**config.mk**
```make
export PLATFORM = asap7
export DESIGN_NAME = button_conditioner_flat
export DESIGN_NICKNAME = d
export VERILOG_FILES = /design/src/rtl/button_conditioner_if.sv /design/src/rtl/button_conditioner.sv /design/src/flat_wrapper.sv
export SDC_FILE = /design/constraint.sdc
export NUM_CORES = 1
export LEC_CHECK = 0
export BUFFER_PORTS_ARGS = -buffer_cell BUFx2_ASAP7_75t_R
export CAP_MARGIN = 20
export CORE_MARGIN = 3
export CORE_UTILIZATION = 63
export CORNER = TC
export DETAILED_ROUTE_END_ITERATION = 10
export HOLD_SLACK_MARGIN = 2.0
export PLACE_DENSITY_LB_ADDON = 0.08
export SLEW_MARGIN = 10
export SYNTH_ARGS = -nofsm -noshare
export SYNTH_HDL_FRONTEND = slang
export SYNTH_SLANG_ARGS = --single-unit
```
**constraint.sdc**
```tcl
# times in ps, capacitances in fF
create_clock -name MCLK -period 910 [get_ports MCLK]
set_input_delay 45.5 -clock MCLK [delete_from_list [all_inputs] [get_ports MCLK]]
set_output_delay 45.5 -clock MCLK [all_outputs]
set_load 2 [all_outputs]
```
**src/rtl/button_conditioner_if.sv**
```systemverilog
// rtl/button_conditioner_if.sv - push-button conditioner signal bundle
interface button_conditioner_if #(
    parameter int NBTN = 5
);
    logic [NBTN-1:0] btn_raw;
    logic [NBTN-1:0] btn_level;
    logic [NBTN-1:0] btn_press;
    logic [NBTN-1:0] btn_release;
    logic [NBTN-1:0] btn_repeat;
    logic            btn_any_press;

    // board side: drives raw pins, consumes conditioned events
    modport master (
        output btn_raw,
        input  btn_level,
        input  btn_press,
        input  btn_release,
        input  btn_repeat,
        input  btn_any_press
    );

    // conditioner side
    modport slave (
        input  btn_raw,
        output btn_level,
        output btn_press,
        output btn_release,
        output btn_repeat,
        output btn_any_press
    );
endinterface

```
**src/rtl/button_conditioner.sv**
```systemverilog
// rtl/button_conditioner.sv - per-button synchroniser, debouncer, edge and auto-repeat generator
module button_conditioner #(
    parameter int NBTN          = 5,
    parameter int DEB_CYCLES    = 250000,
    parameter int LONG_CYCLES   = 25000000,
    parameter int REPEAT_CYCLES = 5000000
) (
    input  logic                 MCLK,
    input  logic                 RESET,
    button_conditioner_if.slave  btn_if
);
    localparam int DEB_W    = $clog2(DEB_CYCLES) + 1;
    localparam int HOLD_MAX = (LONG_CYCLES > REPEAT_CYCLES) ? LONG_CYCLES : REPEAT_CYCLES;
    localparam int HOLD_W   = $clog2(HOLD_MAX) + 1;

    localparam logic [DEB_W-1:0]  DEB_LAST  = DEB_W'(DEB_CYCLES - 1);
    localparam logic [HOLD_W-1:0] LONG_LAST = HOLD_W'(LONG_CYCLES - 1);
    localparam logic [HOLD_W-1:0] REP_LAST  = HOLD_W'(REPEAT_CYCLES - 1);

    typedef enum logic [1:0] {
        ST_IDLE,
        ST_WAIT_LONG,
        ST_REPEATING
    } rpt_state_t;

    logic [NBTN-1:0] w_level;
    logic [NBTN-1:0] w_press;
    logic [NBTN-1:0] w_release;
    logic [NBTN-1:0] w_repeat;
    logic [NBTN-1:0] w_press_evt;
    logic            r_any_press;

    genvar g;
    generate
        for (g = 0; g < NBTN; g++) begin : g_lane
            logic              r_sync1;
            logic              r_sync2;
            logic              r_stable;
            logic [DEB_W-1:0]  r_deb_cnt;
            logic              r_press;
            logic              r_release;
            logic              r_repeat;
            rpt_state_t        r_state;
            rpt_state_t        w_state_next;
            logic [HOLD_W-1:0] r_hold_cnt;
            logic [HOLD_W-1:0] w_hold_next;
            logic              w_repeat_next;
            logic              w_flip;
            logic              w_stable_next;
            logic              w_lane_press;
            logic              w_lane_release;

            // the level flips only after DEB_CYCLES consecutive disagreeing samples
            assign w_flip         = (r_sync2 != r_stable) && (r_deb_cnt == DEB_LAST);
            assign w_stable_next  = w_flip ? r_sync2 : r_stable;
            assign w_lane_press   = w_flip &  r_sync2;
            assign w_lane_release = w_flip & ~r_sync2;

            // synchroniser, debounce counter, stable level and edge pulses
            always_ff @(posedge MCLK or posedge RESET) begin
                if (RESET) begin
                    r_sync1   <= 1'b0;
                    r_sync2   <= 1'b0;
                    r_stable  <= 1'b0;
                    r_deb_cnt <= '0;
                    r_press   <= 1'b0;
                    r_release <= 1'b0;
                end else begin
                    r_sync1   <= btn_if.btn_raw[g];
                    r_sync2   <= r_sync1;
                    r_press   <= w_lane_press;
                    r_release <= w_lane_release;
                    if (r_sync2 == r_stable) begin
                        r_deb_cnt <= '0;
                    end else if (w_flip) begin
                        r_stable  <= r_sync2;
                        r_deb_cnt <= '0;
                    end else begin
                        r_deb_cnt <= r_deb_cnt + DEB_W'(1);
                    end
                end
            end

            // auto-repeat next state; a falling level wins over any due repeat
            always_comb begin
                w_state_next  = r_state;
                w_hold_next   = r_hold_cnt;
                w_repeat_next = 1'b0;
                if (!w_stable_next) begin
                    w_state_next = ST_IDLE;
                    w_hold_next  = '0;
                end else begin
                    case (r_state)
                        ST_IDLE: begin
                            if (w_lane_press) begin
                                w_state_next = ST_WAIT_LONG;
                                w_hold_next  = '0;
                            end
                        end
                        ST_WAIT_LONG: begin
                            if (r_hold_cnt == LONG_LAST) begin
                                w_repeat_next = 1'b1;
                                w_hold_next   = '0;
                                w_state_next  = ST_REPEATING;
                            end else begin
                                w_hold_next = r_hold_cnt + HOLD_W'(1);
                            end
                        end
                        ST_REPEATING: begin
                            if (r_hold_cnt == REP_LAST) begin
                                w_repeat_next = 1'b1;
                                w_hold_next   = '0;
                            end else begin
                                w_hold_next = r_hold_cnt + HOLD_W'(1);
                            end
                        end
                        default: begin
                            w_state_next = ST_IDLE;
                            w_hold_next  = '0;
                        end
                    endcase
                end
            end

            // auto-repeat state, hold counter and registered repeat pulse
            always_ff @(posedge MCLK or posedge RESET) begin
                if (RESET) begin
                    r_state    <= ST_IDLE;
                    r_hold_cnt <= '0;
                    r_repeat   <= 1'b0;
                end else begin
                    r_state    <= w_state_next;
                    r_hold_cnt <= w_hold_next;
                    r_repeat   <= w_repeat_next;
                end
            end

            assign w_level[g]     = r_stable;
            assign w_press[g]     = r_press;
            assign w_release[g]   = r_release;
            assign w_repeat[g]    = r_repeat;
            assign w_press_evt[g] = w_lane_press;
        end
    endgenerate

    // any-press is registered from the same events so it lines up with btn_press
    always_ff @(posedge MCLK or posedge RESET) begin
        if (RESET) begin
            r_any_press <= 1'b0;
        end else begin
            r_any_press <= |w_press_evt;
        end
    end

    assign btn_if.btn_level     = w_level;
    assign btn_if.btn_press     = w_press;
    assign btn_if.btn_release   = w_release;
    assign btn_if.btn_repeat    = w_repeat;
    assign btn_if.btn_any_press = r_any_press;
endmodule

```
**src/flat_wrapper.sv**
```systemverilog
// flat-port wrapper written by rule: the top's interface ports become plain ports
module button_conditioner_flat 
#(
    parameter int NBTN          = 5,
    parameter int DEB_CYCLES    = 250000,
    parameter int LONG_CYCLES   = 25000000,
    parameter int REPEAT_CYCLES = 5000000
)
  (MCLK, RESET, btn_if_btn_raw, btn_if_btn_level, btn_if_btn_press, btn_if_btn_release, btn_if_btn_repeat, btn_if_btn_any_press);
  button_conditioner_if #(.NBTN(NBTN)) btn_if_i ();
  input  logic MCLK;
  input  logic RESET;
  input wire logic [$bits(btn_if_i.btn_raw)-1:0] btn_if_btn_raw;
  output wire logic [$bits(btn_if_i.btn_level)-1:0] btn_if_btn_level;
  output wire logic [$bits(btn_if_i.btn_press)-1:0] btn_if_btn_press;
  output wire logic [$bits(btn_if_i.btn_release)-1:0] btn_if_btn_release;
  output wire logic [$bits(btn_if_i.btn_repeat)-1:0] btn_if_btn_repeat;
  output wire logic [$bits(btn_if_i.btn_any_press)-1:0] btn_if_btn_any_press;
  assign btn_if_i.btn_raw = btn_if_btn_raw;
  assign btn_if_btn_level = btn_if_i.btn_level;
  assign btn_if_btn_press = btn_if_i.btn_press;
  assign btn_if_btn_release = btn_if_i.btn_release;
  assign btn_if_btn_repeat = btn_if_i.btn_repeat;
  assign btn_if_btn_any_press = btn_if_i.btn_any_press;
  button_conditioner #(.NBTN(NBTN), .DEB_CYCLES(DEB_CYCLES), .LONG_CYCLES(LONG_CYCLES), .REPEAT_CYCLES(REPEAT_CYCLES)) u_core (.MCLK(MCLK), .RESET(RESET), .btn_if(btn_if_i));
endmodule
```
Word level (Yosys, flattened, before mapping)

Index checks and enable logic that the tools add are counted.

Add/sub/neg operators: 10
Eq/ne operators: 50
Mux-type cells: 80
Bitwise operators: 15
Reduce and logical (&&, ||, !) cells: 16

Operators by type and width:

| cell                    | count |
|---|---|
| $mux W26                | 20 |
| $pmux W26 S3            | 5 |
| $mux W19                | 10 |
| $add A26 B1 Y26 const B | 5 |
| $eq A26 B23 Y1 const B  | 5 |
| $eq A26 B25 Y1 const B  | 5 |
| $add A19 B1 Y19 const B | 5 |
| $eq A19 B18 Y1 const B  | 5 |
| $mux W2                 | 15 |
| $ne A3 B3 Y1 const B    | 10 |
| $pmux W2 S3             | 5 |
| $mux W1                 | 20 |
| $reduce_and A3 Y1       | 5 |
| $and A1 B1 Y1           | 10 |
| $eq A2 B1 Y1 const B    | 5 |
| $eq A2 B2 Y1 const B    | 5 |
| $logic_not A2 Y1        | 5 |
| $ne A2 B2 Y1 const B    | 5 |
| $pmux W1 S2             | 5 |
| $eq A1 B1 Y1            | 5 |
| $logic_and A1 B1 Y1     | 5 |
| $ne A1 B1 Y1            | 5 |
| $not A1 Y1              | 5 |
| $reduce_or A5 Y1        | 1 |

Register bits: 266

Depth between registers and ports, before layout

Gate-level depths: netlist of the first run.

Depth in word-level cells: 6
Gate-level depth with buffers: 9
Mapped depth without buffers: 7

Worst setup path before layout of the first run

No wires, ideal clock.

Path kind: reg-to-reg
Start point: register u_core.g_lane[3].r_deb_cnt[0]
End point: register u_core.g_lane[3].r_deb_cnt[17]
Library setup time: 19.7 ps
Arrival: 384.6 ps
Data required time: 890.3 ps
Path slack: 505.7 ps
Stages on the path, launching flop included: 9
Buffers on the path: 1
Cells stage by stage: DFFASRHQNx1 > OR5x1 > OR4x1 > OR5x1 > OR3x1 > BUFx3 > OR4x1 > NAND2x1 > OA211x2

Longest elaborated chain between the ends: 4

Ends and longest elaborated chain:

| what                                                    | RTL line                 | RTL |
|---|---|---|
| start: declaration                                      | button_conditioner.sv:39 | `logic [DEB_W-1:0] r_deb_cnt;` |
| start signal: assignment                                | button_conditioner.sv:79 | `r_deb_cnt <= r_deb_cnt + DEB_W'(1);` |
| branches (longest 2 deep; another with $add A19 B1 Y19) | --                       |  |
| $mux W19 *                                              | button_conditioner.sv:75 | `end else if (w_flip) begin` |
| $mux W19 *                                              | button_conditioner.sv:73 | `if (r_sync2 == r_stable) begin` |

Every way passes the cells marked *.
A chain may end at the register's enable or synchronous reset.

Worst setup path after layout of the first run

Start point: register u_core.g_lane[4].r_deb_cnt[0]
End point: register u_core.g_lane[4].r_hold_cnt[21]

Longest elaborated chain between the ends: 4

Ends and longest elaborated chain:

| what                                                             | RTL line                  | RTL |
|---|---|---|
| start: declaration                                               | button_conditioner.sv:39  |  |
| start signal: assignment                                         | button_conditioner.sv:79  |  |
| $eq A19 B18 Y1 *                                                 | button_conditioner.sv:54  | `assign w_flip = (r_sync2 != r_stable) && (r_deb_cnt == DEB_LAST);` |
| $logic_and A1 B1 Y1 *                                            | button_conditioner.sv:54  |  |
| $and A1 B1 Y1 / $mux W1 (equally long branches)                  | --                        |  |
| $ne A3 B3 Y1 (no source line) / $mux W26 (equally long branches) | --                        |  |
| end signal: assignment                                           | button_conditioner.sv:133 | `r_hold_cnt <= w_hold_next;` |
| end: declaration                                                 | button_conditioner.sv:45  | `logic [HOLD_W-1:0] r_hold_cnt;` |

Every way passes the cells marked *; elsewhere a longest branch is shown, timed or not.

==> metrics, run 1 <==
status=completed; CP Capture Type=register; Flop pwr share=40.8%; Worst EP arrival=553 ps; total CTS buffers=31; Max Clk Rate=2180 MHz; Total GRT Usage=6.53%; top_reg_cell synth=DFFASRHQNx1; Logic pwr share=5.4%; DR pass1 iterations=4; sequential-to-total area share from yosys stat=51.1%; CTS clk-pin slew, worst paths=15 ps; antenna cell count=0; non-filler instance count after layout=1742; PwrDens=2190 mW/mm2; Worst Hold Class=primary input to register; setup_tns=0 ps; synth top area cells=DFFASRHQNx1 51%, AND3x1 6.2%, AND2x2 4.9%, XOR2x2 4.6%, OAI21x1 4.1%; port bufs=27; CTS resizes=0; Max Cap Viol=0; htree depth=1; post-synth top area cell=DFFASRHQNx1; Die H=23.7 um; Die Wd=23.7 um; cell mode on critical path=OR4x1; Final Cycle Share=50.4%; routed len/inst=1.77 um; # setup viols final=0; DRC Markers=0; DRT antenna net count=0; DP HPWL=2120 um; Area Growth Syn to Fin=12.0%; Setup Skew=8.57 ps; I/O pins=28; number of global-route vias before repair=11300; Lkg Pwr=0.156 uW; Switching Share=27.9%; Pwr Total=484 uW; first-pass GRT wire length=5220 um; Via density=7.18; Tmin final=459 ps; Die ar.=561 um2; max incr delay on CP=86 ps; gr ovfl total=0; FP Rows=64; Clock Latency Late Sink=104 ps; Final nets=1609; Clock power frac=53.9%; ratio of cells with drive above 1 in the final layout=22.5%; Post-Synthesis Cells=1300; routed vias=12500; Final Wtd Congestion=0.523; Synth top area share=51.1%; crit-path cells=OR4x1 -> OR3x1 -> OR4x1 -> AND2x2 -> AO21x1 -> OA211x2; CTS root buffer=BUFx4; CP startpoint kind=register; # hold bufs at CTS=22; Worst VDD drop=0.00110 V; setup ws final=451 ps; Longest Clk Path Bufs=3; Critical-path top delay cell=AO21x1; final wirelength=3080 um; Core Region=305 um2; internal power=348 uW; pin count of the biggest net entering global routing=193; Least-Margin Pin Slew=213 ps; unrepaired setup endpoints after global routing=no; Min Hold Slack=11.7 ps; Setup CP Type=register to register; setup bufs post-CTS=0; Worst Path Required=1004 ps; Max Fanout on Critical Path=25; Syn Std Cell Area=197 um2; CTS tree=done; Net Switching=135 uW; Final Hold Fails=0; Async SR Flop Fraction=100%; Yosys reg bits=266; Syn. warnings=1; Post-Place Worst Slack=463 ps; syn_area_per_cell=0.152 um2; clock sinks=266; count of pins over their slew limit=0; Initial Util=64.6%; synth unique cells=28; Filler cells=1573; initial drt markers=283; cell count after placement=1672; Max-Slew Margin vs Limit=33.5%
[worst paths after layout]
path / startpoint / end / slack (ps) / cells past startpoint
max in group asynchronous: RESET / u_core.g_lane[3].r_deb_cnt[13] / 645 / 8
worst max register to register: u_core.g_lane[4].r_deb_cnt[0] / u_core.g_lane[4].r_hold_cnt[21] / 451 / 6
worst min register to register: u_core.g_lane[3].r_sync1 / u_core.g_lane[3].r_sync2 / 48 / 1
worst max-delay path: u_core.g_lane[4].r_deb_cnt[0] / u_core.g_lane[4].r_hold_cnt[21] / 451 / 6
worst min-delay path: btn_if_btn_raw[3] / u_core.g_lane[3].r_sync1 / 12 / 5
min in group asynchronous: RESET / u_core.g_lane[0].r_release / 19 / 5
[Yosys cell counts (29+ instances only)]
cell type,n
AND3x1,139
OR2x2,40
OAI21x1,70
OR4x1,77
AND2x2,110
INVx1,128
OR5x1,29
BUFx2,48
XOR2x2,56
AO21x1,35
OR3x1,84
DFFASRHQNx1,266
XNOR2x2,29
AND4x1,31
NAND2x1,86
[critical path, delay by kind of cell, from the launching register on]
family             cells  cell delay, ps
DFF                    1              80
and+or+nand+nor        4             203
AOI/OAI and AO/OA      2             161
[cells in the final DEF (no fill, tap or decap)]
cell type    count
AND2x2         110
NOR2x1          21
XNOR2x2         29
AND5x1           6
INVx3            1
XNOR2x1          1
OR2x2           40
AND4x1          31
BUFx8           33
BUFx10           4
TIEHIx1        266
OAI22x1          2
AOI211x1         1
INVx1          127
AND3x1         139
AO22x1           1
OR3x1           84
BUFx2           55
NOR3x1           3
OA211x2         18
AO21x1          35
BUFx4            3
XOR2x2          56
BUFx24           2
NAND2x1         86
AOI21x1          5
OA21x2          11
OAI21x1         70
INVx4            1
NAND3x1          1
OR5x1           29
OR4x1           77
DFFASRHQNx1    266
[power by group through the flow]
stage | combinational, uW | sequential, uW | clock (uW)
after floorplan | 20.3 | 202 | 0
after global placement | 22.6 | 202 | 0
after detailed placement | 22.7 | 202 | 0
after CTS | 24.3 | 197 | 264
after global routing | 27.9 | 197 | 276
final | 25.9 | 197 | 261
[per-stage QoR]
step | utilization [%] | area, um2
finish | 72.4 | 221
global route | 72.4 | 221
CTS | 72.1 | 220
detailed placement | 69.2 | 211
global placement | 69.2 | 211
floorplan | - | 209
[registers in the layout, indices dropped and copies added (netlist names)]
register,cells
u_core.g_lane.r_deb_cnt,95
u_core.g_lane.r_sync1,5
u_core.g_lane.r_repeat,5
u_core.g_lane.r_state,10
u_core.g_lane.r_stable,5
u_core.g_lane.r_hold_cnt,130
u_core.g_lane.r_sync2,5
u_core.g_lane.r_release,5
u_core.btn_if.btn_any_press,1
u_core.g_lane.r_press,5
[layer usage]
layer | routed length, um | track usage [%] | share of wire [%] | vias up
M7 | 0 | 0 | 0 | -
M6 | 0 | 0 | 0 | 0
M5 | 66 | 1.06 | 2.1 | 0
M4 | 268 | 1.39 | 8.7 | 64
M3 | 1540 | 13.0 | 50 | 583
M2 | 1210 | 16.3 | 39 | 7078
M1 | - | - | - | 4781
[kinds of logic after synthesis]
kind of cell | count (synthesis) | share of synthesized area [%]
other | 1 | 0.0222
AND/OR/NAND/NOR | 627 | 29.3
AO/OA/AOI/OAI | 143 | 7.92
flip-flops | 266 | 51.1
XOR/XNOR | 86 | 7.00
buffers and inverters | 177 | 4.66
[final cells by class]
cell class	instances	area (um2)	area share, %
inverter	128	5.64	2.55
multi-input combinational	856	87.2	39.5
sequential	266	101	45.7
clock inverter	1	0.0729	0.0330
clock buffer	44	7.06	3.19
tie	266	11.6	5.27
timing repair buffer	53	4.72	2.14
tap	128	3.73	1.69
No activity file was read; power rests on OpenSTA's default activity.
==> run 2, diff against run 1 <==
CORE_UTILIZATION = 57   (was 63)
clock period = 390 ps   (was 910 ps; I/O delays follow)
==> metrics, run 2 (same netlist as run 1, synthesis figures left out) <==
status=completed; Die Wd=24.6 um; count of pins over their slew limit=0; htree depth=2; Final Wtd Congestion=0.542; CTS root buffer=BUFx4; routed len/inst=1.77 um; Critical-path top delay cell=DFFASRHQNx1; max incr delay on CP=68 ps; cell count after placement=1781; R2R setup slack=7 ps; hold path endpoint=u_core.g_lane[1].r_sync1; PwrDens=5320 mW/mm2; worst r2r src=u_core.g_lane[2].r_deb_cnt[2]; routed vias=13000; Least-Margin Pin Slew=217 ps; Reg-to-Reg End=u_core.g_lane[2].r_deb_cnt[16]; Lkg Pwr=0.177 uW; worst r2r path cells=7; Initial Util=57.8%; setup bufs post-CTS=0; Final nets=1718; Reg with most FFs=u_core.g_lane.r_hold_cnt; Core Region=341 um2; Max-Slew Margin vs Limit=32.2%; Final Cycle Share=98.3%; gr ovfl total=0; unrepaired setup endpoints after global routing=no; most frequent cells in the layout=266 x DFFASRHQNx1, 266 x TIEHIx1, 139 x AND3x1; multi-input gate area in the final layout=87.2 um2; CTS tree=done; Max Cap Viol=0; FP Rows=68; Tmin final=383 ps; DP HPWL=2320 um; Longest Clk Path Bufs=3; clock sinks=266; port bufs=27; Via density=6.95; Die H=24.6 um; Worst Hold Class=primary input to register; Setup Skew=6.88 ps; Max Clk Rate=2610 MHz; setup_tns=0 ps; CTS clk-pin slew, worst paths=15 ps; # setup viols final=0; biggest regs=u_core.g_lane.r_hold_cnt x130, u_core.g_lane.r_deb_cnt x95, u_core.g_lane.r_state x10; DR pass1 iterations=3; final wirelength=3310 um; register area=101 um2; DRC Markers=0; pin count of the biggest net entering global routing=73; Worst EP arrival=461 ps; total CTS buffers=34; Worst VDD drop=0.00205 V; I/O pins=28; initial drt markers=304; DRT antenna net count=0; Die ar.=605 um2; antenna cell count=0; number of global-route vias before repair=11900; Filler cells=1838; Max Fanout on Critical Path=5; CP startpoint kind=register; Total GRT Usage=6.56%; ratio of cells with drive above 1 in the final layout=27.9%; crit-path cells=OR5x1 -> OR5x1 -> OR3x1 -> OR3x2 -> OR3x1 -> XOR2x2 -> AND2x2; max FFs per register=130; WHS Path Cells=6; Clock Latency Late Sink=96 ps; Area Growth Syn to Fin=17.5%; non-filler instance count after layout=1868; HP Start=btn_if_btn_raw[1]; Worst Path Required=467 ps; CP Capture Type=register; Final Hold Fails=0; first-pass GRT wire length=5580 um; Setup CP Type=register to register
## run 2: final cells by class
class	instances	share of cell area (%)
repair buffers	159	5.79
clock buffers	56	3.81
well taps	136	1.71
tie cells	266	5.02
clock inverters	1	0.0315
flip-flops and latches	266	43.5
multi-input cells	856	37.6
inverters	128	2.46
## run 2: how the worst max path moves through the flow
stage	to	slack, ps	cells after the start	from
after floorplan	u_core.g_lane[3].r_deb_cnt[17]	-10	8	u_core.g_lane[3].r_deb_cnt[0]
after global placement	u_core.g_lane[2].r_deb_cnt[16]	16	7	u_core.g_lane[2].r_deb_cnt[2]
after detailed placement	u_core.g_lane[2].r_deb_cnt[16]	10	7	u_core.g_lane[2].r_deb_cnt[4]
after CTS	u_core.g_lane[2].r_deb_cnt[16]	5	7	u_core.g_lane[2].r_deb_cnt[4]
after global routing	u_core.g_lane[2].r_deb_cnt[16]	0.8	7	u_core.g_lane[2].r_deb_cnt[2]
final	u_core.g_lane[2].r_deb_cnt[16]	7	7	u_core.g_lane[2].r_deb_cnt[2]
## run 2: per-stage QoR
step / setup WS (ps) / area (um2) / total power [uW] / util, % / hold WS [ps]
floorplan: -10.4 / 209 / 518 / - / 9.12
global placement: 15.6 / 220 / 530 / 64.6 / 25.0
detailed placement: 9.51 / 220 / 530 / 64.6 / 25.1
CTS: 5.10 / 232 / 1240 / 67.9 / 3.91
global route: 0.807 / 232 / 1280 / 67.9 / 2.09
finish: 6.68 / 232 / 1230 / 67.9 / 10.4
## run 2: worst max-delay path: cells and delay by family, from the launching register on
family                    cells  cell delay, ps
and+or+nand+nor               6             257
DFF                           1              68
xor gates and xnor gates      1              38
## run 2: repair_timing
item,CTS,global route
hold buffers,30,0
hold endpoints to repair,136,0
setup endpoints to repair,0,12
## run 2: power breakdown
group | switching [uW] | internal (uW)
combinational | 47.5 | 20.0
sequential | 4.50 | 454
clock | 280 | 428
total | 332 | 901
## run 2: layer usage
layer | routed length (um) | part of all wire, % | track usage (%)
M3 | 1640 | 49 | 13.1
M6 | 0 | 0 | 0
M5 | 72 | 2.2 | 1.47
M7 | 0 | 0 | 0
M4 | 255 | 7.7 | 1.36
M2 | 1340 | 41 | 16.0
==> run 3, diff against run 2 <==
ABC_AREA = 1   (was unset)
==> metrics, run 3 <==
Max Cap Viol=0; antenna cell count=0; biggest regs=u_core.g_lane.r_hold_cnt x130, u_core.g_lane.r_deb_cnt x95, u_core.g_lane.r_state x10; routed len/inst=1.76 um; Worst Hold Class=primary input to register; Setup CP Type=register to register; htree depth=2; most frequent cells in the layout=266 x DFFASRHQNx1, 266 x TIEHIx1, 247 x INVx1; Lkg Pwr=0.201 uW; Via density=6.88; CP startpoint kind=register; sequential-to-total area share from yosys stat=40.9%; Pwr Total=1280 uW; Filler cells=2318; CTS tree=done; CTS clk-pin slew, worst paths=15 ps; top_reg_cell synth=DFFASRHQNx1; Yosys reg bits=266; Final Wtd Congestion=0.564; max FFs per register=130; Final Hold Fails=0; Longest Clk Path Bufs=3; first-pass GRT wire length=6930 um; Syn. warnings=1; DR pass1 iterations=4; Least-Margin Pin Slew=293 ps; Setup Skew=8.50 ps; Worst Path Required=461 ps; ratio of cells with drive above 1 in the final layout=18.2%; CP Capture Type=register; post-synth top area cell=DFFASRHQNx1; unrepaired setup endpoints after global routing=no; Total GRT Usage=6.82%; DRT antenna net count=0; Initial Util=57.9%; DP HPWL=2840 um; Tmin final=353 ps; Post-Synthesis Cells=1807; most numerous cell in the Yosys netlist=DFFASRHQNx1; pin count of the biggest net entering global routing=75; number of global-route vias before repair=15000; Die H=26.8 um; Area Growth Syn to Fin=11.2%; # setup viols final=0; Max-Slew Margin vs Limit=8.31%; max incr delay on CP=74 ps; DRC Markers=0; Core Region=426 um2; synth top area cells=DFFASRHQNx1 41%, XOR2x2 6.8%, NOR2x1 6.8%, NAND2x1 6.4%, OAI21x1 6.1%; setup_tns=0 ps; Clock Latency Late Sink=96 ps; CTS root buffer=BUFx4; status=completed; # hold bufs at CTS=33; initial drt markers=331; Async SR Flop Fraction=100%; Worst VDD drop=0.00306 V; multi-input gate area in the final layout=130 um2; Max Fanout on Critical Path=26; gr ovfl total=0; Syn Std Cell Area=247 um2; Max Clk Rate=2830 MHz; routed vias=15800; total CTS buffers=36; crit-path cells=NOR2x1 -> AND2x2 -> NAND2x1 -> NOR2x1 -> NAND2x1 -> NAND2x1 -> NAND2x1 -> NAND2x2 -> OAI21x1; setup ws final=37.0 ps; FP Rows=76; port bufs=27; Die Wd=26.8 um; Worst EP arrival=424 ps; Reg with most FFs=u_core.g_lane.r_hold_cnt; Die ar.=718 um2; Final nets=2137; I/O pins=28; Critical-path top delay cell=DFFASRHQNx1; Synth top area share=40.9%; syn_area_per_cell=0.136 um2; Post-synth top cells=266 x DFFASRHQNx1, 248 x INVx1, 192 x NOR2x1; clock sinks=266; setup bufs post-CTS=0; register area=101 um2; Final Cycle Share=90.5%; cell mode on critical path=NAND2x1; PwrDens=4650 mW/mm2; final wirelength=4060 um; Post-Place Worst Slack=43.1 ps; synth unique cells=29; count of pins over their slew limit=0
## run 3: cell types whose count changed after synthesis, sizes merged, moves of 19 or more
cell	before	now
AND2	110	85
AOI21	5	37
INV	128	251
NAND2	86	186
NAND3	1	47
NOR2	21	194
NOR3	3	22
OAI21	70	129
OR2	40	2
OR3	84	134
OR4	77	17
OR5	29	0
XOR2	56	105
## run 3: worst paths after layout
check                                                from                              end  slack, ps  cells after the start
min in group asynchronous                           RESET   u_core.g_lane[2].r_hold_cnt[9]         20                      6
setup / recovery           u_core.g_lane[2].r_hold_cnt[0]  u_core.g_lane[2].r_hold_cnt[12]         37                      9
hold reg to reg                  u_core.g_lane[2].r_sync1         u_core.g_lane[2].r_sync2         47                      1
max in group asynchronous                           RESET   u_core.g_lane[2].r_deb_cnt[14]        226                      7
setup reg to reg           u_core.g_lane[2].r_hold_cnt[0]  u_core.g_lane[2].r_hold_cnt[12]         37                      9
hold / removal                          btn_if_btn_raw[4]         u_core.g_lane[4].r_sync1         11                      6
## run 3: logic make-up (layout without fill, tap and decap cells)
kind of cell	Yosys count	count (layout)	synth area share, %
xor+xnor	133	133	8.65
compound gates	238	238	11.1
buf+inv	310	390	6.33
other cells	1	266	0.0177
flops	266	266	40.9
simple gates	859	859	33.0
## run 3: stage by stage
stage	utilization (%)	instances	instance area [um2]	hold slack, ps
6_report	64.4	2304	274	11.4
2_1_floorplan	-	2072	258	9.12
4_1_cts	64.4	2303	274	2.35
3_5_place_dp	61.6	2210	262	25.2
5_1_grt	64.4	2304	274	3.67
3_3_place_gp	61.6	2210	262	25.0
## run 3: power breakdown
group | internal, uW | total (uW) | switching [uW]
Sequential | 453 | 457 | 4.63
Combinational | 14.6 | 63.2 | 48.5
Clock | 454 | 755 | 300
## run 3: final cells by class
class                      count  area share, %
clock buffer                  55           3.34
inverter                     251           4.06
tap                          152           1.62
clock inverter                 5          0.138
sequential                   266           36.8
multi-input combinational   1230           47.4
tie                          266           4.24
timing repair buffer          79           2.38
## run 3: metal layers
layer	up-vias	routed length, um	GRT usage [%]
M1	6209	-	-
M2	9023	1660	16.2
M3	549	2060	14.1
M4	66	264	1.36
M5	0	82	1.36
M6	0	0	0
M7	-	0	0
## run 3: worst max-delay path, delay by kind of cell, from the launching register on
kind	cells	cell delay [ps]
compound gates	1	26
flops	1	74
simple gates	8	219
